This design was run with modified .lib files in place of the original ASAP7 PDK's. Gate delays, capacitances and power were changed (see the excerpt below), so these are not the results of the original ASAP7. The PDK's .lef, .gds and wire RC files are unchanged.

**config.mk**
```make
export PLATFORM = asap7
export DESIGN_NAME = if_id_pipe_reg
export DESIGN_NICKNAME = d
export VERILOG_FILES = /design/src/rtl/if_id_pkg.sv /design/src/rtl/if_id_slot.sv /design/src/rtl/if_id_pipe_reg.sv
export SDC_FILE = /design/constraint.sdc
export NUM_CORES = 1
export LEC_CHECK = 0
export BC_NLDM_LIB_FILES = /design/modified/asap7sc7p5t_AO_RVT_FF_nldm_211120.lib /design/modified/asap7sc7p5t_INVBUF_RVT_FF_nldm_220122.lib /design/modified/asap7sc7p5t_OA_RVT_FF_nldm_211120.lib /design/modified/asap7sc7p5t_SIMPLE_RVT_FF_nldm_211120.lib /design/modified/asap7sc7p5t_SEQ_RVT_FF_nldm_220123.lib
export BUFFER_PORTS_ARGS = -buffer_cell BUFx4_ASAP7_75t_R
export CAP_MARGIN = 25
export CORE_AREA = 1 1 14.8 15
export CORNER = BC
export DETAILED_ROUTE_END_ITERATION = 12
export DIE_AREA = 0 0 15.8 16
export PLACE_DENSITY = 0.79
export SLEW_MARGIN = 20
export SYNTH_ARGS = -nofsm -noshare
export SYNTH_HDL_FRONTEND = slang
export SYNTH_HIERARCHICAL = 1
export SYNTH_MINIMUM_KEEP_SIZE = 0
export SYNTH_SLANG_ARGS = --single-unit
```
**constraint.sdc**
```tcl
# times in ps, capacitances in fF
create_clock -name clk -period 700 [get_ports clk]
set_input_delay 140 -clock clk [delete_from_list [all_inputs] [get_ports clk]]
set_output_delay 140 -clock clk [all_outputs]
set_load 10 [all_outputs]
```
**src/rtl/if_id_pkg.sv**
```systemverilog
// Shared constants for the IF/ID pipeline register: default widths, the NOP
// bubble encoding and the occupancy state encoding.
package if_id_pkg;

    localparam int unsigned INST_W_DEFAULT = 32;
    localparam int unsigned PC_W_DEFAULT   = 32;
    localparam int unsigned CNT_W_DEFAULT  = 16;

    // PA-RISC "OR 0,0,0", driven on the instruction bus whenever no entry is valid
    localparam logic [31:0] NOP_INST_DEFAULT = 32'h0800_0240;

    localparam logic [1:0] EMPTY = 2'd0;
    localparam logic [1:0] ONE   = 2'd1;
    localparam logic [1:0] FULL  = 2'd2;

endpackage

```
**src/rtl/if_id_slot.sv**
```systemverilog
// One storage entry (valid + instruction + PC) with load, clear-to-NOP and
// synchronous active-high Reset.
module if_id_slot
    import if_id_pkg::*;
#(
    parameter int unsigned        INST_W   = INST_W_DEFAULT,
    parameter int unsigned        PC_W     = PC_W_DEFAULT,
    parameter logic [INST_W-1:0]  NOP_INST = INST_W'(NOP_INST_DEFAULT)
) (
    input  logic              clk,
    input  logic              Reset,
    input  logic              load,
    input  logic              clear,
    input  logic [INST_W-1:0] d_inst,
    input  logic [PC_W-1:0]   d_pc,
    output logic              valid,
    output logic [INST_W-1:0] inst,
    output logic [PC_W-1:0]   pc
);

    // Clear wins over load so a flush can never leave a live entry behind
    always_ff @(posedge clk) begin
        if (Reset || clear) begin
            valid <= 1'b0;
            inst  <= NOP_INST;
            pc    <= '0;
        end else if (load) begin
            valid <= 1'b1;
            inst  <= d_inst;
            pc    <= d_pc;
        end
    end

endmodule

```
**src/rtl/if_id_pipe_reg.sv**
```systemverilog
// Fetch-to-decode pipeline register with valid/ready handshake, 2-entry skid
// buffer and synchronous flush. Optional perf counters: IF_ID_PERF_CNT_EN.
module if_id_pipe_reg
    import if_id_pkg::*;
#(
    parameter int unsigned        INST_W   = INST_W_DEFAULT,
    parameter int unsigned        PC_W     = PC_W_DEFAULT,
    parameter logic [INST_W-1:0]  NOP_INST = INST_W'(NOP_INST_DEFAULT)
`ifdef IF_ID_PERF_CNT_EN
    ,
    parameter int unsigned        CNT_W    = CNT_W_DEFAULT
`endif
) (
    input  logic              clk,
    input  logic              Reset,
    input  logic              flush,
    input  logic              in_valid,
    output logic              in_ready,
    input  logic [INST_W-1:0] in_inst,
    input  logic [PC_W-1:0]   in_pc,
    output logic              out_valid,
    input  logic              out_ready,
    output logic [INST_W-1:0] out_inst,
    output logic [PC_W-1:0]   out_pc
`ifdef IF_ID_PERF_CNT_EN
    ,
    output logic [CNT_W-1:0]  stall_cnt,
    output logic [CNT_W-1:0]  bubble_cnt,
    output logic [CNT_W-1:0]  flush_cnt
`endif
);

    logic [1:0]        state;
    logic [1:0]        state_d;
    logic              in_fire;
    logic              out_fire;
    logic              main_load;
    logic              main_from_skid;
    logic              main_clear;
    logic              skid_load;
    logic              skid_clear;
    logic              skid_valid;
    logic [INST_W-1:0] skid_inst;
    logic [PC_W-1:0]   skid_pc;
    logic [INST_W-1:0] main_d_inst;
    logic [PC_W-1:0]   main_d_pc;

    assign in_ready = ~skid_valid;
    assign in_fire  = in_valid & in_ready;
    assign out_fire = out_valid & out_ready;

    always_ff @(posedge clk) begin
        if (Reset) state <= EMPTY;
        else       state <= state_d;
    end

    // Occupancy transitions; flush overrides everything except Reset
    always_comb begin
        state_d        = state;
        main_load      = 1'b0;
        main_from_skid = 1'b0;
        main_clear     = 1'b0;
        skid_load      = 1'b0;
        skid_clear     = 1'b0;
        case (state)
            EMPTY: begin
                if (in_fire) begin
                    state_d   = ONE;
                    main_load = 1'b1;
                end
            end
            ONE: begin
                case ({in_fire, out_fire})
                    2'b11: main_load = 1'b1;
                    2'b10: begin
                        state_d   = FULL;
                        skid_load = 1'b1;
                    end
                    2'b01: begin
                        state_d    = EMPTY;
                        main_clear = 1'b1;
                    end
                    default: ;
                endcase
            end
            FULL: begin
                if (out_fire) begin
                    state_d        = ONE;
                    main_load      = 1'b1;
                    main_from_skid = 1'b1;
                    skid_clear     = 1'b1;
                end
            end
            default: begin
                state_d    = EMPTY;
                main_clear = 1'b1;
                skid_clear = 1'b1;
            end
        endcase
        if (flush) begin
            state_d    = EMPTY;
            main_load  = 1'b0;
            skid_load  = 1'b0;
            main_clear = 1'b1;
            skid_clear = 1'b1;
        end
    end

    assign main_d_inst = main_from_skid ? skid_inst : in_inst;
    assign main_d_pc   = main_from_skid ? skid_pc   : in_pc;

    if_id_slot #(
        .INST_W   (INST_W),
        .PC_W     (PC_W),
        .NOP_INST (NOP_INST)
    ) u_main (
        .clk    (clk),
        .Reset  (Reset),
        .load   (main_load),
        .clear  (main_clear),
        .d_inst (main_d_inst),
        .d_pc   (main_d_pc),
        .valid  (out_valid),
        .inst   (out_inst),
        .pc     (out_pc)
    );

    if_id_slot #(
        .INST_W   (INST_W),
        .PC_W     (PC_W),
        .NOP_INST (NOP_INST)
    ) u_skid (
        .clk    (clk),
        .Reset  (Reset),
        .load   (skid_load),
        .clear  (skid_clear),
        .d_inst (in_inst),
        .d_pc   (in_pc),
        .valid  (skid_valid),
        .inst   (skid_inst),
        .pc     (skid_pc)
    );

`ifdef IF_ID_PERF_CNT_EN
    // Saturating event counters; only Reset clears them
    always_ff @(posedge clk) begin
        if (Reset) begin
            stall_cnt  <= '0;
            bubble_cnt <= '0;
            flush_cnt  <= '0;
        end else begin
            if (out_valid && !out_ready && (stall_cnt != {CNT_W{1'b1}}))
                stall_cnt <= stall_cnt + CNT_W'(1);
            if (!out_valid && (bubble_cnt != {CNT_W{1'b1}}))
                bubble_cnt <= bubble_cnt + CNT_W'(1);
            if (flush && (flush_cnt != {CNT_W{1'b1}}))
                flush_cnt <= flush_cnt + CNT_W'(1);
        end
    end
`endif

endmodule

```
**asap7_excerpts/config.mk**
```make
# Excerpt of asap7/config.mk
# A value set with ?= is a default, which the design's own settings replace.
export DONT_USE_CELLS          = *x1p*_ASAP7* *xp*_ASAP7*
export DONT_USE_CELLS          += SDF* ICG*
export IO_PLACER_H             ?= M4
export IO_PLACER_V             ?= M5
export PLACE_DENSITY ?= 0.60
export MIN_ROUTING_LAYER       ?= M2
export MIN_CLK_ROUTING_LAYER   ?= M4
export MAX_ROUTING_LAYER       ?= M7
```
**asap7_excerpts/tech.lef**
```lef
# Excerpt of asap7/lef/asap7_tech_1x_201209.lef
LAYER M1
  TYPE ROUTING ;
  DIRECTION VERTICAL ;
  PITCH 0.036 ;
  WIDTH 0.018 ;
END M1
LAYER M2
  TYPE ROUTING ;
  DIRECTION HORIZONTAL ;
  WIDTH 0.018 ;
  PITCH 0.045 0.036 ;
END M2
LAYER M3
  TYPE ROUTING ;
  DIRECTION VERTICAL ;
  PITCH 0.036 ;
  WIDTH 0.018 ;
END M3
LAYER M4
  TYPE ROUTING ;
  DIRECTION HORIZONTAL ;
  PITCH 0.048 ;
  WIDTH 0.024 ;
END M4
LAYER M5
  TYPE ROUTING ;
  DIRECTION VERTICAL ;
  PITCH 0.048 ;
  WIDTH 0.024 ;
END M5
LAYER M6
  TYPE ROUTING ;
  DIRECTION HORIZONTAL ;
  PITCH 0.064 ;
  WIDTH 0.032 ;
END M6
LAYER M7
  TYPE ROUTING ;
  DIRECTION VERTICAL ;
  PITCH 0.064 ;
  WIDTH 0.032 ;
  TYPE ROUTING ;
  DIRECTION VERTICAL ;
END M7
# Excerpt of asap7/lef/asap7sc7p5t_28_R_1x_220121a.lef
SITE asap7sc7p5t
  CLASS CORE ;
  SIZE 0.054 BY 0.270 ;
END asap7sc7p5t
```
**asap7_excerpts/setRC.tcl**
```tcl
# Excerpt of asap7/setRC.tcl
# Resistance in kohm and capacitance in fF, per um of wire. Final timing uses extracted values instead.
set_layer_rc -layer M2 -resistance 4.62311E-02 -capacitance 1.84542E-01
set_layer_rc -layer M3 -resistance 3.63251E-02 -capacitance 1.53955E-01
set_layer_rc -layer M4 -resistance 2.03083E-02 -capacitance 1.89434E-01
set_layer_rc -layer M5 -resistance 1.93005E-02 -capacitance 1.71593E-01
set_layer_rc -layer M6 -resistance 1.18619E-02 -capacitance 1.76146E-01
set_layer_rc -layer M7 -resistance 1.25311E-02 -capacitance 1.47030E-01
set_wire_rc -signal -resistance 3.23151E-02 -capacitance 1.73323E-01
set_wire_rc -clock -resistance 5.13971E-02 -capacitance 1.44549E-01
```
**asap7_excerpts/modified/cells.lib**
```liberty
/* modified .lib (not the original values) */
/* An excerpt, not the whole library; the values are the modified ones that the flow read. Cells:
   for some kinds of gate, the type with the most instances after synthesis of the first run. It
   also covers part of the worst setup path after synthesis of the first run. Delay tables are given
   for some arcs of that path, cut to the rows and columns near its slews and loads. Of an arc's
   conditions, only those that set its delay on the path are kept. The other tables are samples, cut
   to their first index points. Units and nominal conditions, the same in each file, are given once.
   Other cells, attributes and tables are omitted. */
/* /design/modified/asap7sc7p5t_AO_RVT_FF_nldm_211120.lib (modified) */
library (asap7sc7p5t_AO_RVT_FF_nldm_211120) {
  delay_model : table_lookup;
  capacitive_load_unit (1,ff);
  leakage_power_unit : "1pW";
  time_unit : "1ps";
  voltage_unit : "1V";
  nom_voltage : 0.77;
  lu_table_template (delay_template_7x7_x1) {
    variable_1 : input_net_transition;
    variable_2 : total_output_net_capacitance;
  }
  cell (AO21x2_ASAP7_75t_R) {
    area : 0.10206;
    leakage_power () {
      value : 216.98;
    }
    pin (Y) {
      direction : output;
      function : "(A1 * A2) + (B)";
      timing () {
        related_pin : "A1";
        timing_sense : positive_unate;
        timing_type : combinational;
        cell_rise (delay_template_7x7_x1) {
          index_1 ("5, 10");
          index_2 ("1.44, 2.88, 5.76");
          values ( \
            "20.6735, 24.1664, 30.1843", \
            "21.9521, 25.4443, 31.4543" \
          );
        }
      }
    }
    pin (A1) {
      direction : input;
      capacitance : 0.557672;
      rise_capacitance : 0.557672;
      fall_capacitance : 0.551616;
    }
    pin (A2) {
      direction : input;
      capacitance : 0.572002;
      rise_capacitance : 0.571934;
      fall_capacitance : 0.572002;
    }
    pin (B) {
      direction : input;
      capacitance : 0.57223;
      rise_capacitance : 0.565754;
      fall_capacitance : 0.57223;
    }
  }
}
/* /design/modified/asap7sc7p5t_INVBUF_RVT_FF_nldm_220122.lib (modified) */
library (asap7sc7p5t_INVBUF_RVT_FF_nldm_211120) {
  lu_table_template (delay_template_7x7_x1) {
    variable_1 : input_net_transition;
    variable_2 : total_output_net_capacitance;
  }
  cell (BUFx12f_ASAP7_75t_R) {
    area : 0.26244;
    leakage_power () {
      value : 777.571;
    }
    pin (Y) {
      direction : output;
      function : "A";
      timing () {
        related_pin : "A";
        timing_sense : positive_unate;
        timing_type : combinational;
        cell_fall (delay_template_7x7_x1) {
          index_1 ("5, 10, 20");
          index_2 ("5.76, 11.52, 23.04");
          values ( \
            "19.1131, 21.8383, 26.3851", \
            "21.6135, 24.3407, 28.9219", \
            "26.3089, 29.0572, 33.6656" \
          );
        }
      }
    }
    pin (A) {
      direction : input;
      capacitance : 2.5237;
      rise_capacitance : 2.5237;
      fall_capacitance : 2.519;
    }
  }
  cell (BUFx6f_ASAP7_75t_R) {
    area : 0.1458;
    pin (Y) {
      direction : output;
      function : "A";
      timing () {
        related_pin : "A";
        timing_sense : positive_unate;
        timing_type : combinational;
        cell_rise (delay_template_7x7_x1) {
          index_1 ("5, 10, 20, 40");
          index_2 ("5.76, 11.52");
          values ( \
            "20.0901, 24.6726", \
            "22.5347, 27.0774", \
            "26.5202, 31.0825", \
            "32.0131, 36.6898" \
          );
        }
      }
    }
    pin (A) {
      direction : input;
      capacitance : 1.29317;
      rise_capacitance : 1.29317;
      fall_capacitance : 1.28973;
    }
  }
  cell (INVx1_ASAP7_75t_R) {
    area : 0.04374;
    leakage_power () {
      value : 73.7126;
    }
    pin (Y) {
      direction : output;
      function : "!A";
    }
    pin (A) {
      direction : input;
      capacitance : 0.683716;
      rise_capacitance : 0.683678;
      fall_capacitance : 0.683716;
    }
  }
  cell (INVx3_ASAP7_75t_R) {
    area : 0.0729;
    pin (Y) {
      direction : output;
      function : "!A";
      timing () {
        related_pin : "A";
        timing_sense : negative_unate;
        timing_type : combinational;
        cell_fall (delay_template_7x7_x1) {
          index_1 ("10, 20");
          index_2 ("2.88, 5.76");
          values ( \
            "7.89773, 10.9787", \
            "10.0492, 14.1147" \
          );
        }
      }
    }
    pin (A) {
      direction : input;
      capacitance : 1.95945;
      rise_capacitance : 1.95867;
      fall_capacitance : 1.95945;
    }
  }
}
/* /design/modified/asap7sc7p5t_OA_RVT_FF_nldm_211120.lib (modified) */
library (asap7sc7p5t_OA_RVT_FF_nldm_211120) {
  lu_table_template (delay_template_7x7_x1) {
    variable_1 : input_net_transition;
    variable_2 : total_output_net_capacitance;
  }
  power_lut_template (power_template_7x7_x1) {
    variable_1 : input_transition_time;
    variable_2 : total_output_net_capacitance;
  }
  cell (OA211x2_ASAP7_75t_R) {
    area : 0.11664;
    leakage_power () {
      value : 260.392;
    }
    pin (Y) {
      direction : output;
      function : "(A1 * B * C) + (A2 * B * C)";
      timing () {
        related_pin : "C";
        timing_sense : positive_unate;
        timing_type : combinational;
        when : "(A1 * !A2 * B)";
        cell_rise (delay_template_7x7_x1) {
          index_1 ("10, 20");
          index_2 ("1.44, 2.88, 5.76");
          values ( \
            "19.288, 21.9384, 26.3343", \
            "20.5377, 23.1743, 27.5606" \
          );
        }
      }
      internal_power () {
        related_pin : "C";
        when : "(!A1 * A2 * B)";
        rise_power (power_template_7x7_x1) {
          index_1 ("5, 10");
          index_2 ("1.44, 2.88, 5.76");
          values ( \
            "0.227359, 0.233302, 0.24245", \
            "0.22525, 0.230993, 0.24022" \
          );
        }
      }
    }
    pin (A1) {
      direction : input;
      capacitance : 0.514108;
      rise_capacitance : 0.509807;
      fall_capacitance : 0.514108;
    }
    pin (A2) {
      direction : input;
      capacitance : 0.541898;
      rise_capacitance : 0.541564;
      fall_capacitance : 0.541898;
    }
    pin (B) {
      direction : input;
      capacitance : 0.415166;
      rise_capacitance : 0.415166;
      fall_capacitance : 0.408776;
    }
    pin (C) {
      direction : input;
      capacitance : 0.424898;
      rise_capacitance : 0.424898;
      fall_capacitance : 0.417185;
    }
  }
}
/* /design/modified/asap7sc7p5t_SIMPLE_RVT_FF_nldm_211120.lib (modified) */
library (asap7sc7p5t_SIMPLE_RVT_FF_nldm_250407) {
  lu_table_template (delay_template_7x7) {
    variable_1 : input_net_transition;
    variable_2 : total_output_net_capacitance;
  }
  power_lut_template (power_template_7x7) {
    variable_1 : input_transition_time;
    variable_2 : total_output_net_capacitance;
  }
  cell (AND2x2_ASAP7_75t_R) {
    area : 0.08748;
    cell_leakage_power : 241.268;
    leakage_power () {
      value : 241.268;
    }
    pin (Y) {
      direction : output;
      function : "(A * B)";
      timing () {
        related_pin : "B";
        timing_sense : positive_unate;
        timing_type : combinational;
        cell_rise (delay_template_7x7) {
          index_1 ("5, 10, 20");
          index_2 ("1.44, 2.88");
          values ( \
            "14.2615, 16.7227", \
            "15.6873, 18.1377", \
            "18.3005, 20.7497" \
          );
        }
      }
    }
    pin (A) {
      direction : input;
      capacitance : 0.588148;
      rise_capacitance : 0.588148;
      fall_capacitance : 0.576405;
    }
    pin (B) {
      direction : input;
      capacitance : 0.600091;
      rise_capacitance : 0.599185;
      fall_capacitance : 0.600091;
    }
  }
  cell (NAND2x1_ASAP7_75t_R) {
    area : 0.08748;
    cell_leakage_power : 156.999;
    leakage_power () {
      value : 156.999;
    }
    pin (Y) {
      direction : output;
      function : "(!A) + (!B)";
      timing () {
        related_pin : "A";
        timing_sense : negative_unate;
        timing_type : combinational;
        cell_rise (delay_template_7x7) {
          index_1 ("10, 20");
          index_2 ("0.72, 1.44, 2.88");
          values ( \
            "13.997, 16.9982, 22.8369", \
            "18.3185, 21.8894, 27.9584" \
          );
        }
      }
      internal_power () {
        related_pin : "B";
        rise_power (power_template_7x7) {
          index_1 ("5, 10, 20");
          index_2 ("0.72, 1.44, 2.88");
          values ( \
            "0.212373, 0.232193, 0.250327", \
            "0.193697, 0.210893, 0.230893", \
            "0.187094, 0.197381, 0.211182" \
          );
        }
      }
    }
    pin (A) {
      direction : input;
      capacitance : 1.14372;
      rise_capacitance : 1.14372;
      fall_capacitance : 1.10803;
    }
    pin (B) {
      direction : input;
      capacitance : 1.14538;
      rise_capacitance : 1.14368;
      fall_capacitance : 1.14538;
    }
  }
  cell (NOR2x1_ASAP7_75t_R) {
    area : 0.08748;
    cell_leakage_power : 105.508;
    leakage_power () {
      value : 105.508;
    }
    pin (Y) {
      direction : output;
      function : "(!A * !B)";
      timing () {
        related_pin : "A";
        timing_sense : negative_unate;
        timing_type : combinational;
        cell_rise (delay_template_7x7) {
          index_1 ("5, 10");
          index_2 ("0.72, 1.44, 2.88");
          values ( \
            "6.24663, 7.9858, 11.3874", \
            "7.36866, 9.16334, 12.5819" \
          );
        }
      }
    }
    pin (A) {
      direction : input;
      capacitance : 1.07855;
      rise_capacitance : 1.04222;
      fall_capacitance : 1.07855;
    }
    pin (B) {
      direction : input;
      capacitance : 1.09315;
      rise_capacitance : 1.09315;
      fall_capacitance : 1.09121;
    }
  }
  cell (OR2x2_ASAP7_75t_R) {
    area : 0.08748;
    cell_leakage_power : 304.377;
    leakage_power () {
      value : 304.377;
    }
    pin (Y) {
      direction : output;
      function : "(A) + (B)";
      timing () {
        related_pin : "A";
        timing_sense : positive_unate;
        timing_type : combinational;
        cell_rise (delay_template_7x7) {
          index_1 ("5, 10");
          index_2 ("1.44, 2.88, 5.76");
          values ( \
            "19.1402, 22.2963, 27.8601", \
            "21.2315, 24.3794, 29.9536" \
          );
        }
      }
    }
    pin (A) {
      direction : input;
      capacitance : 0.752096;
      rise_capacitance : 0.735579;
      fall_capacitance : 0.752096;
    }
    pin (B) {
      direction : input;
      capacitance : 0.749375;
      rise_capacitance : 0.749375;
      fall_capacitance : 0.748627;
    }
  }
}
/* /design/modified/asap7sc7p5t_SEQ_RVT_FF_nldm_220123.lib (modified) */
library (asap7sc7p5t_SEQ_RVT_FF_nldm_220123) {
  lu_table_template (delay_template_7x7) {
    variable_1 : input_net_transition;
    variable_2 : total_output_net_capacitance;
  }
  power_lut_template (passive_power_template_7x1) {
    variable_1 : input_transition_time;
  }
  cell (DFFHQNx1_ASAP7_75t_R) {
    area : 0.2916;
    leakage_power () {
      value : 223.033;
    }
    pin (QN) {
      direction : output;
      function : "IQN";
      timing () {
        related_pin : "CLK";
        timing_sense : non_unate;
        timing_type : rising_edge;
        cell_rise (delay_template_7x7) {
          index_1 ("5, 10");
          index_2 ("0.72, 1.44");
          values ( \
            "42.5312, 46.7286", \
            "44.513, 48.6603" \
          );
        }
      }
    }
    pin (CLK) {
      direction : input;
      capacitance : 0.469809;
      rise_capacitance : 0.465704;
      fall_capacitance : 0.469809;
      internal_power () {
        when : "(!D * !QN)";
        fall_power (passive_power_template_7x1) {
          index_1 ("5, 10");
          values ( \
            "0.795632, 0.78921" \
          );
        }
      }
    }
    pin (D) {
      direction : input;
      capacitance : 0.559215;
      rise_capacitance : 0.559215;
      fall_capacitance : 0.55733;
    }
    ff (IQN,IQNN) {
      clocked_on : "CLK";
      next_state : "!D";
    }
  }
}
```
Results with the modified .lib:
Use of the excerpt's cells after synthesis of the first run
{"cell_type": "INVx1", "count": 133, "area_um2": 5.817}
{"cell_type": "DFFHQNx1", "count": 132, "area_um2": 38.491}
{"cell_type": "NAND2x1", "count": 129, "area_um2": 11.285}
{"cell_type": "OA211x2", "count": 123, "area_um2": 14.347}
{"cell_type": "AND2x2", "count": 66, "area_um2": 5.774}
{"cell_type": "AO21x2", "count": 60, "area_um2": 6.124}
{"cell_type": "BUFx12f", "count": 14, "area_um2": 3.674}
{"cell_type": "BUFx6f", "count": 13, "area_um2": 1.895}
{"cell_type": "OR2x2", "count": 8, "area_um2": 0.700}
{"cell_type": "NOR2x1", "count": 3, "area_um2": 0.262}
{"cell_type": "INVx3", "count": 2, "area_um2": 0.146}
{"cell_type": "types not in the excerpt (13)", "count": 56, "area_um2": 4.943}
{"cell_type": "total", "count": 739, "area_um2": 93.458}

Cell delays on the worst setup path before layout of the first run
Ideal clock, no wire load.
{"block": "synth_path_start", "path_kind": "input -> register", "input_arrival_ps": 140.0}
{"cell_type": "AND2x2", "pins": "B -> Y", "edge_in_out": "rise -> rise", "input_slew_ps": 0.0, "fanout": 4, "load_fF": 2.59, "cell_delay_ps": 14.8}
{"cell_type": "AND3x2", "pins": "C -> Y", "edge_in_out": "rise -> rise", "input_slew_ps": 13.2, "fanout": 2, "load_fF": 1.85, "cell_delay_ps": 22.4}
{"cell_type": "BUFx6f", "pins": "A -> Y", "edge_in_out": "rise -> rise", "input_slew_ps": 12.1, "fanout": 10, "load_fF": 9.46, "cell_delay_ps": 26.3}
{"cell_type": "BUFx6f", "pins": "A -> Y", "edge_in_out": "rise -> rise", "input_slew_ps": 20.1, "fanout": 10, "load_fF": 5.97, "cell_delay_ps": 26.7}
{"cell_type": "OA21x2", "pins": "A1 -> Y", "edge_in_out": "rise -> rise", "input_slew_ps": 15.1, "fanout": 2, "load_fF": 2.54, "cell_delay_ps": 19.0}
{"cell_type": "INVx3", "pins": "A -> Y", "edge_in_out": "rise -> fall", "input_slew_ps": 11.1, "fanout": 2, "load_fF": 3.19, "cell_delay_ps": 8.5}
{"cell_type": "BUFx12f", "pins": "A -> Y", "edge_in_out": "fall -> fall", "input_slew_ps": 9.9, "fanout": 10, "load_fF": 18.04, "cell_delay_ps": 26.9}
{"cell_type": "BUFx12f", "pins": "A -> Y", "edge_in_out": "fall -> fall", "input_slew_ps": 19.7, "fanout": 10, "load_fF": 11.08, "cell_delay_ps": 28.7}
{"cell_type": "NAND2x1", "pins": "A -> Y", "edge_in_out": "fall -> rise", "input_slew_ps": 14.7, "fanout": 1, "load_fF": 0.42, "cell_delay_ps": 14.7}
{"cell_type": "OA211x2", "pins": "C -> Y", "edge_in_out": "rise -> rise", "input_slew_ps": 15.4, "fanout": 1, "load_fF": 0.56, "cell_delay_ps": 18.3}
{"block": "synth_capture", "t_arrival_ps": 346.3, "t_required_ps": 681.0, "setup_slack_ps": 334.7}

Results with the modified .lib:
==> flow_summary_export.csv, run 1 <==
group,metric,value,unit
global_routing,overflow,0,
drt,drc,0,
synth,synthCells,739,
min_path,hold_class,"register to register",
final_layout,multi_input_area,41.1,sq um
drt,wirelength,1630,microns
clock_network,cts_setup_buffers,0,
final_layout,nets,918,
clock_network,ctsResizeCount,0,
timing,slew_headroom,43.8,%
floorplan,num_rows,51,
min_path,whs_path_depth,2,
clock_network,cts.clk_slew.worst_paths,18,ps
worst_setup_path,cp-startpoint,"u_skid/valid",
timing,setup_tns,0,ps
worst_setup_path,crit_path_end_kind,"output port",
drt,drt-m2-wl,688,microns
synth,synth_flop_cell,"DFFHQNx1",
drt,antenna_left,0,
final_layout,fillerInstances,1009,
synth,syn-cell-area,93.5,sq um
worst_setup_path,worstPathMaxFanout,4,
timing,setup_viol,0,
min_path,min_from,"u_skid/valid",
placed_design,dp.final_hpwl,1110,microns
drt,first_pass_iters,4,
global_routing,grt_pass1_vias,6052,
drt,wl_per_cell,1.69,microns
clock_network,clock_path_buffers,2,
synth,synth.avg_cell_area,0.126,sq um
clock_network,clock-sinks,132,
drt,vias,6160,
drt,dr_wl_m3,717,microns
timing,slew_viol_final,0,
worst_setup_path,arrival,226,ps
worst_setup_path,rr_worst_depth,8,
power,p_per_area,6250,mW/mm^2
global_routing,grt_pass1_wl,2670,microns
timing,rsz0062_at_grt,"no",
synth,ys_types,24,
clock_network,cts_max_level,4,
drt,viasPerCell,6.40,
status,status,"finished clean",
synth,ys_async_sr_fraction,0,%
timing,hold_viol,0,
worst_setup_path,r2r_end,"u_skid/inst[19]",
synth,yosysSeqAreaShare,41.2,%
global_routing,grt_usage,7.98,%
floorplan,die_area,253,sq um
min_path,min_to,"u_skid/valid",
clock_network,clk_latency,98,ps
floorplan,die_y,16,microns
power,ir_worst_vdd,1.95,mV
timing,skew,5.62,ps
clock_network,cts-root-buf,"BUFx4",
timing,period_needed,366,ps
drt,drt-initial-drc-count,147,
timing,max_freq,2730,MHz
worst_setup_path,reg2reg_slack,357,ps
clock_network,cts_tree,"done",
final_layout,final_core_util,58.3,%
power,power_leakage,0.138,uW
timing,tightest_slew,180,ps
clock_network,cts_buffers,17,
placed_design,place_area,105,sq um
synth,synth_seq_cells,132,
final_layout,area_delta_synth_final,18.2,%
worst_setup_path,timing.rr.start,"state[0]",
synth,ys_warn_count,34,
final_layout,drive_gt1_share,51.5,%
placed_design,io_buffer_count,134,
timing,period_share,52.3,%
floorplan,core,190,sq um
worst_setup_path,critical_path_class,"register to output port",
floorplan,die_w,15.8,microns
final_layout,antenna_cells,0,
job,max-cap-violations,0,
worst_setup_path,startpoint_type,"register",
global_routing,grt_max_degree,65,
floorplan,design.portCount,135,
floorplan,start_util,49.3,%
clock_network,hold_buffers,0,
placed_design,gp_congestion,0.538,
synth,syn_nets,808,
worst_setup_path,cp_data_required_time,560,ps
final_layout,seq_area,38.5,sq um
final_layout,design_area,111,sq um
drt,wl_m4,133,microns
## per-layer routing
layer | vias to the layer above | GRT usage, % | part of all wire [%]
M1 | 2593 | - | -
M2 | 3216 | 18.2 | 42
M3 | 257 | 14.5 | 44
M4 | 92 | 3.13 | 8.2
M5 | 2 | 3.61 | 5.4
M6 | 0 | 0 | 0
M7 | - | 0 | 0
## metrics by stage
stage               total power, uW  instances  worst slack [ps]  hold slack, ps
floorplan                       396        739               335            55.4
global placement                415        925               239            58.4
detailed placement              417        932               293            58.4
CTS                             695        963               328            58.8
global route                    708        963               324            61.2
finish                          691        963               334            58.8
## logic make-up after synthesis
logic type | synth area share, %
flops | 41.2
simple gates | 20.2
buf+inv | 14.8
compound gates | 23.8
## synth_stat cells, types with 2 or more instances
| cell type | n | area (sq um) |
|---|---|---|
| INVx1 | 133 | 5.82 |
| DFFHQNx1 | 132 | 38.5 |
| NAND2x1 | 129 | 11.3 |
| OA211x2 | 123 | 14.3 |
| AND2x2 | 66 | 5.77 |
| AO21x2 | 60 | 6.12 |
| AO21x1 | 14 | 1.22 |
| BUFx12f | 14 | 3.67 |
| BUFx3 | 14 | 1.22 |
| BUFx2 | 13 | 0.948 |
| BUFx6f | 13 | 1.90 |
| OR2x2 | 8 | 0.700 |
| NOR2x1 | 3 | 0.262 |
| OA21x2 | 3 | 0.306 |
| AND3x1 | 2 | 0.175 |
| AND4x1 | 2 | 0.204 |
| INVx2 | 2 | 0.117 |
| INVx3 | 2 | 0.146 |
## how the worst max path moves through the flow
| stage | to | cells after the start | slack (ps) |
|---|---|---|---|
| after floorplan | u_main/inst[0] | 10 | 335 |
| after global placement | u_skid/inst[20] | 7 | 239 |
| after detailed placement | u_skid/inst[24] | 8 | 293 |
| after CTS | in_ready | 3 | 328 |
| after global routing | in_ready | 3 | 324 |
| final | in_ready | 3 | 334 |
## registers in the layout (all words and copies together) (netlist names)
name and cells:
state 2, u_main/pc 32, u_main/valid 1, u_main/inst 32, u_skid/inst 32, u_skid/valid 1
u_skid/pc 32
## where the power goes
| part | leakage, uW | internal, uW | total, uW | switching [uW] |
|---|---|---|---|---|
| sequential | 0.0318 | 318 | 323 | 4.79 |
| combinational | 0.0981 | 37.8 | 82.0 | 44.1 |
| clock | 0.00828 | 170 | 286 | 116 |
| total | 0.138 | 526 | 691 | 165 |
## cell usage in the layout, fill, tap and decap left out, drive strengths merged
master,n
INV,145
NOR2,3
OAI21,1
NAND2,130
OR4,1
AND3,3
OR2,8
OA21,3
AO21,74
DFFHQN,132
BUF,168
AO221,1
AND4,2
OR3,1
OA211,123
AND2,66
## layout make-up
class | instances | area share [%]
multi-input combinational | 416 | 37.2
clock buffer | 23 | 4.66
tap | 102 | 2.69
sequential | 132 | 34.8
timing repair buffer | 145 | 14.6
clock inverter | 8 | 0.515
inverter | 137 | 5.50
## critical path, cell delays in order (launching register included)
cell      delay, ps
DFFHQNx1         47
INVx1            15
INVx1            19
BUFx4            47
Note: power is estimated with default switching activity, not from simulation.
==> run 2, diff against run 1 <==
--- a/config.mk
+++ b/config.mk
@@ -5,14 +5,15 @@
 export SDC_FILE = /design/constraint.sdc
 export NUM_CORES = 1
 export LEC_CHECK = 0
+export ABC_AREA = 1
 export BC_NLDM_LIB_FILES = /design/modified/asap7sc7p5t_AO_RVT_FF_nldm_211120.lib /design/modified/asap7sc7p5t_INVBUF_RVT_FF_nldm_220122.lib /design/modified/asap7sc7p5t_OA_RVT_FF_nldm_211120.lib /design/modified/asap7sc7p5t_SIMPLE_RVT_FF_nldm_211120.lib /design/modified/asap7sc7p5t_SEQ_RVT_FF_nldm_220123.lib
 export BUFFER_PORTS_ARGS = -buffer_cell BUFx4_ASAP7_75t_R
 export CAP_MARGIN = 25
-export CORE_AREA = 1 1 14.8 15
+export CORE_AREA = 1 1 15.5 15.7
 export CORNER = BC
 export DETAILED_ROUTE_END_ITERATION = 12
-export DIE_AREA = 0 0 15.8 16
-export PLACE_DENSITY = 0.79
+export DIE_AREA = 0 0 16.5 16.7
+export PLACE_DENSITY = 0.81
 export SLEW_MARGIN = 20
 export SYNTH_ARGS = -nofsm -noshare
 export SYNTH_HDL_FRONTEND = slang
==> constraint.sdc (replaced) <==
# times in ps, capacitances in fF
create_clock -name clk -period 335 [get_ports clk]
set_input_delay 67 -clock clk [delete_from_list [all_inputs] [get_ports clk]]
set_output_delay 67 -clock clk [all_outputs]
set_load 10 [all_outputs]
Results with the modified .lib:
==> flow_summary_export.csv, run 2 <==
group,metric,value,unit
status,status,"finished clean",
synth,syn-cell-area,103,sq um
timing,period_share,87.0,%
timing,slew_viol_final,0,
floorplan,design.portCount,135,
final_layout,layout.cells.non_filler,1171,
drt,antenna_left,0,
drt,drc,0,
global_routing,grt_max_degree,49,
timing,setup_viol,0,
final_layout,drive_gt1_share,54.1,%
power,power_switching_share,23.1,%
worst_setup_path,cp_data_required_time,268,ps
synth,netlist_top_cells_area,"DFFHQNx1 37%, OA21x2 19%, NOR2x1 12%, AND2x2 11%, INVx1 6.0%",
placed_design,dp.cells,1079,
final_layout,area_delta_synth_final,22.1,%
drt,vias,7104,
drt,wirelength,1940,microns
worst_setup_path,reg2reg_slack,61,ps
clock_network,cts_tree,"done",
synth,ys_types,19,
job,max-cap-violations,0,
synth,synth_flop_cell,"DFFHQNx1",
synth,yosysSeqAreaShare,37.4,%
timing,hold_ws,3.93,ps
min_path,whs_path_depth,4,
worst_setup_path,startpoint_type,"register",
power,p_int,1150,uW
synth,synth.avg_cell_area,0.118,sq um
worst_setup_path,cpPeakStageDelay,47,ps
worst_setup_path,crit_path_top_delay_cell,"DFFHQNx1",
timing,period_needed,292,ps
timing,fin_ws,43.5,ps
synth,synth_seq_cells,132,
min_path,hold_class,"input pin to register",
timing,tightest_slew,137,ps
power,power_leakage,0.163,uW
drt,wl_per_cell,1.66,microns
clock_network,cts_buffers,17,
timing,skew,4.95,ps
floorplan,num_rows,54,
worst_setup_path,r2r_end,"u_main/pc[7]",
clock_network,clock-sinks,132,
timing,rsz0062_at_grt,"no",
placed_design,place_ws,35.2,ps
clock_network,cts-root-buf,"BUFx4",
min_path,min_from,"flush",
synth,synth_common_cells,"190 x OA21x2, 141 x INVx1, 138 x NOR2x1, 132 x DFFHQNx1, 131 x AND2x2",
worst_setup_path,crit_path_end_kind,"output port",
clock_network,cts_setup_buffers,0,
global_routing,grt_pass1_wl,3030,microns
floorplan,die_y,16.7,microns
final_layout,multi_input_area,50.8,sq um
floorplan,die_area,276,sq um
clock_network,cts_max_level,4,
drt,first_pass_iters,4,
synth,synth_top_area_share,37.4,%
power,combPwrFrac,12.3,%
worst_setup_path,worstPathMaxFanout,4,
power,seqPwrFrac,44.4,%
synth,ys_async_sr_fraction,0,%
worst_setup_path,critical_path_class,"register to output port",
placed_design,io_buffer_count,134,
power,power_switching,345,uW
clock_network,clock_path_buffers,2,
power,p_per_area,11900,mW/mm^2
placed_design,dp.final_hpwl,1310,microns
floorplan,die_w,16.5,microns
power,ir_worst_vdd,4.29,mV
worst_setup_path,timing.rr.start,"state[1]",
drt,drt-initial-drc-count,108,
floorplan,start_util,48.8,%
synth,synthCells,876,
synth,syn_nets,945,
worst_setup_path,arrival,225,ps
final_layout,nets,1119,
placed_design,gp_congestion,0.526,
final_layout,fillerInstances,1060,
worst_setup_path,rr_worst_depth,8,
global_routing,grt_usage,8.51,%
final_layout,seq_area,38.5,sq um
worst_setup_path,crit_chain,"INVx1 > INVx1 > BUFx4",
final_layout,final_core_util,59.6,%
synth,yosysMostFrequentCell,"OA21x2",
timing,setup_tns,0,ps
timing,max_freq,3430,MHz
timing,slew_headroom,57.3,%
final_layout,antenna_cells,0,
min_path,min_to,"state[0]",
timing,hold_viol,0,
drt,viasPerCell,6.07,
global_routing,overflow,0,
final_layout,final_cell_mix,"190 x OA21x2, 141 x INVx1, 137 x NOR2x1",
global_routing,grt_pass1_vias,6437,
worst_setup_path,crit_path_frequent_cell,"INVx1",
floorplan,core,211,sq um
clock_network,cts.clk_slew.worst_paths,18,ps
synth,ys_warn_count,34,
clock_network,clk_latency,99,ps
final_layout,final_common_cell,"OA21x2",
synth,netlist.top_cell.by_area,"DFFHQNx1",
power,clock_power_share,43.3,%
-- run 2: cell families after synthesis --
group           after synthesis  synth area share [%]
simple gates                277                  23.8
buf+inv                     203                  13.4
flops                       132                  37.4
compound gates              264                  25.4
-- run 2: per-stage QoR --
| stage | cell area [sq um] | total power, uW |
|---|---|---|
| 2_1_floorplan | 103 | 818 |
| 5_1_grt | 126 | 1530 |
| 3_5_place_dp | 115 | 859 |
| 6_report | 126 | 1490 |
| 3_3_place_gp | 115 | 858 |
| 4_1_cts | 121 | 1490 |
-- run 2: worst max-delay path by stage --
stage                     slack (ps)          from  cells after the start         endpoint
final                             43  u_skid/valid                      3         in_ready
after global routing              31  u_skid/valid                      3         in_ready
after CTS                         41  u_skid/valid                      3         in_ready
after detailed placement          35     out_ready                      8     u_main/pc[4]
after global placement            38     out_ready                      7  u_main/inst[14]
after floorplan                   40  u_main/valid                     10   u_main/inst[0]
-- run 2: metal layers --
metal	GRT usage, %	wire (microns)
M2	19.4	789
M3	16.3	922
M4	2.67	135
M5	3.50	94
M6	0	0
M7	0	0
-- run 2: worst max-delay path, delay by kind of cell, from the launching register on --
family	cells	cell delay [ps]
flip-flops	1	47
buffers and inverters	3	77
-- run 2: timing repair --
| action | in CTS | in global routing |
|---|---|---|
| hold buffers | 2 | 58 |
| hold endpoints to repair | 1 | 58 |
| resized for setup | 0 | 0 |
-- run 2: power groups by stage --
stage               Combinational, uW  Sequential, uW  Clock (uW)
finish                            183             663         646
detailed placement                171             688           0
global placement                  170             688           0
CTS                               171             663         651
global route                      190             663         673
floorplan                         130             688           0
-- run 2: final cells by class --
class / count / share of cell area, %
multi-input combinational: 541 / 40.4
sequential: 132 / 30.6
timing repair buffer: 216 / 16.5
inverter: 142 / 4.96
clock buffer: 27 / 4.69
tap: 108 / 2.51
clock inverter: 5 / 0.302
==> run 3, diff against run 2 <==
--- a/config.mk
+++ b/config.mk
@@ -7,13 +7,13 @@
 export LEC_CHECK = 0
 export ABC_AREA = 1
 export BC_NLDM_LIB_FILES = /design/modified/asap7sc7p5t_AO_RVT_FF_nldm_211120.lib /design/modified/asap7sc7p5t_INVBUF_RVT_FF_nldm_220122.lib /design/modified/asap7sc7p5t_OA_RVT_FF_nldm_211120.lib /design/modified/asap7sc7p5t_SIMPLE_RVT_FF_nldm_211120.lib /design/modified/asap7sc7p5t_SEQ_RVT_FF_nldm_220123.lib
-export BUFFER_PORTS_ARGS = -buffer_cell BUFx4_ASAP7_75t_R
 export CAP_MARGIN = 25
 export CORE_AREA = 1 1 15.5 15.7
 export CORNER = BC
 export DETAILED_ROUTE_END_ITERATION = 12
 export DIE_AREA = 0 0 16.5 16.7
-export PLACE_DENSITY = 0.81
+export DONT_BUFFER_PORTS = 1
+export PLACE_DENSITY = 0.75
 export SLEW_MARGIN = 20
 export SYNTH_ARGS = -nofsm -noshare
 export SYNTH_HDL_FRONTEND = slang
Results with the modified .lib:
==> flow_summary_export.csv, run 3 (same netlist as run 2, synthesis figures left out) <==
group,metric,value,unit
status,status,"finished clean",
placed_design,io_buffer_count,0,
timing,slew_viol_final,0,
worst_setup_path,critical_path_class,"register to register",
floorplan,die_w,16.5,microns
drt,wl_m4,167,microns
final_layout,nets,1117,
drt,drc,0,
worst_setup_path,arrival,400,ps
timing,hold_viol,0,
min_path,min_from,"Reset",
placed_design,place_ws,46.2,ps
clock_network,cts_setup_buffers,0,
timing,period_share,93.1,%
timing,setup_tns,0,ps
worst_setup_path,cp-startpoint,"state[0]",
placed_design,gp_congestion,0.528,
timing,tightest_slew,202,ps
worst_setup_path,crit_path_end_kind,"register",
clock_network,cts-root-buf,"BUFx4",
worst_setup_path,crit_path_top_delay_cell,"BUFx3",
drt,vias,7150,
clock_network,cts_buffers,17,
timing,fin_ws,23.0,ps
worst_setup_path,reg2reg_slack,23,ps
timing,rsz0062_at_grt,"no",
clock_network,hold_buffers,134,
power,power_leakage,0.155,uW
placed_design,dp.final_hpwl,1210,microns
floorplan,start_util,48.8,%
floorplan,design.portCount,135,
timing,period_needed,312,ps
power,p_per_area,11600,mW/mm^2
floorplan,die_y,16.7,microns
clock_network,clk_latency,99,ps
final_layout,final_cell_mix,"195 x BUFx2, 190 x OA21x2, 141 x INVx1",
power,ir_worst_vdd,3.49,mV
worst_setup_path,startpoint_type,"register",
global_routing,grt_pass1_vias,6643,
final_layout,drive_gt1_share,54.0,%
worst_setup_path,crit_chain,"INVx3 > NOR2x2 > NAND2x2 > BUFx3 > OA21x2 > AND2x2 > OA21x2 > BUFx2",
final_layout,final_core_util,57.3,%
worst_setup_path,timing.rr.start,"state[0]",
min_path,hold_class,"input pin to register",
global_routing,overflow,0,
timing,max_freq,3210,MHz
clock_network,clock_path_buffers,2,
global_routing,grt_pass1_wl,3120,microns
worst_setup_path,cp-endpoint,"u_main/inst[18]",
clock_network,cts_max_level,4,
worst_setup_path,r2r_end,"u_main/inst[18]",
global_routing,grt_max_degree,66,
floorplan,core,211,sq um
timing,skew,6.16,ps
drt,drt-initial-drc-count,101,
final_layout,area_delta_synth_final,17.4,%
final_layout,final_common_cell,"BUFx2",
global_routing,grt_usage,8.73,%
clock_network,cts.clk_slew.worst_paths,18,ps
worst_setup_path,rr_worst_depth,8,
floorplan,die_area,276,sq um
drt,wirelength,2010,microns
final_layout,antenna_cells,0,
clock_network,ctsResizeCount,0,
worst_setup_path,cpPeakStageDelay,82,ps
worst_setup_path,worstPathMaxFanout,64,
clock_network,cts_tree,"done",
timing,slew_headroom,37.0,%
worst_setup_path,cp_data_required_time,423,ps
job,max-cap-violations,0,
drt,dr_wl_m3,958,microns
drt,viasPerCell,6.12,
floorplan,num_rows,54,
worst_setup_path,crit_path_frequent_cell,"OA21x2",
drt,first_pass_iters,4,
drt,antenna_left,0,
timing,setup_viol,0,
drt,wl_per_cell,1.72,microns
drt,drt-m2-wl,785,microns
clock_network,clock-sinks,132,
drt,dr.max_layer_used,"M5",
-- run 3: cell count changes in the layout (fill, tap and decap cells not counted) --
cell | previous run | this run
BUFx2 | 61 | 195
BUFx4 | 135 | 1
BUFx16f | 6 | 3
INVx2 | 2 | 4
INVx3 | 2 | 3
INVx4 | 1 | 0
INVx5 | 1 | 0
-- run 3: worst min-delay path by stage --
stage / end / slack [ps] / cells after the start
5_1_grt: state[1] / 5 / 4
3_3_place_gp: u_skid/inst[9] / 42 / 1
3_5_place_dp: u_main/inst[9] / 42 / 1
6_report: state[1] / 11 / 4
2_1_floorplan: u_main/inst[27] / 41 / 1
4_1_cts: u_main/inst[15] / 0.04 / 4
-- run 3: area by class of cell --
class | count | area (sq um)
fillers | 1031 | 90.2
clock buffers | 26 | 5.07
flip-flops and latches | 132 | 38.5
multi-input cells | 541 | 50.8
well taps | 108 | 3.15
inverters | 142 | 6.24
repair buffers | 214 | 16.7
clock inverters | 6 | 0.379
-- run 3: critical path, delay by kind of cell, from the launching register on --
family	cells	cell delay, ps
AO/OA/AOI/OAI	2	46
flip-flops	1	69
AND/OR/NAND/NOR	3	40
buffers and inverters	3	119
-- run 3: power by group --
group	total (uW)	leakage (uW)	switching, uW	internal [uW]
combinational	166	0.115	88.8	76.7
clock	575	0.00763	233	342
sequential	663	0.0318	6.26	657
-- run 3: metal layers --
layer | GRT usage, % | vias to the layer above
M5 | 3.18 | 0
M4 | 3.24 | 96
M6 | 0 | 0
M7 | 0 | -
M2 | 19.4 | 3655
M3 | 17.0 | 352
M1 | - | 3047
-- run 3: through the flow --
step | instances | area [sq um] | total power, uW | hold WS [ps]
2_1_floorplan | 876 | 103 | 818 | 40.9
3_3_place_gp | 945 | 101 | 820 | 41.7
3_5_place_dp | 945 | 101 | 820 | 42.1
4_1_cts | 1111 | 117 | 1400 | 0.0381
5_1_grt | 1169 | 121 | 1440 | 4.83
6_report | 1169 | 121 | 1400 | 10.7
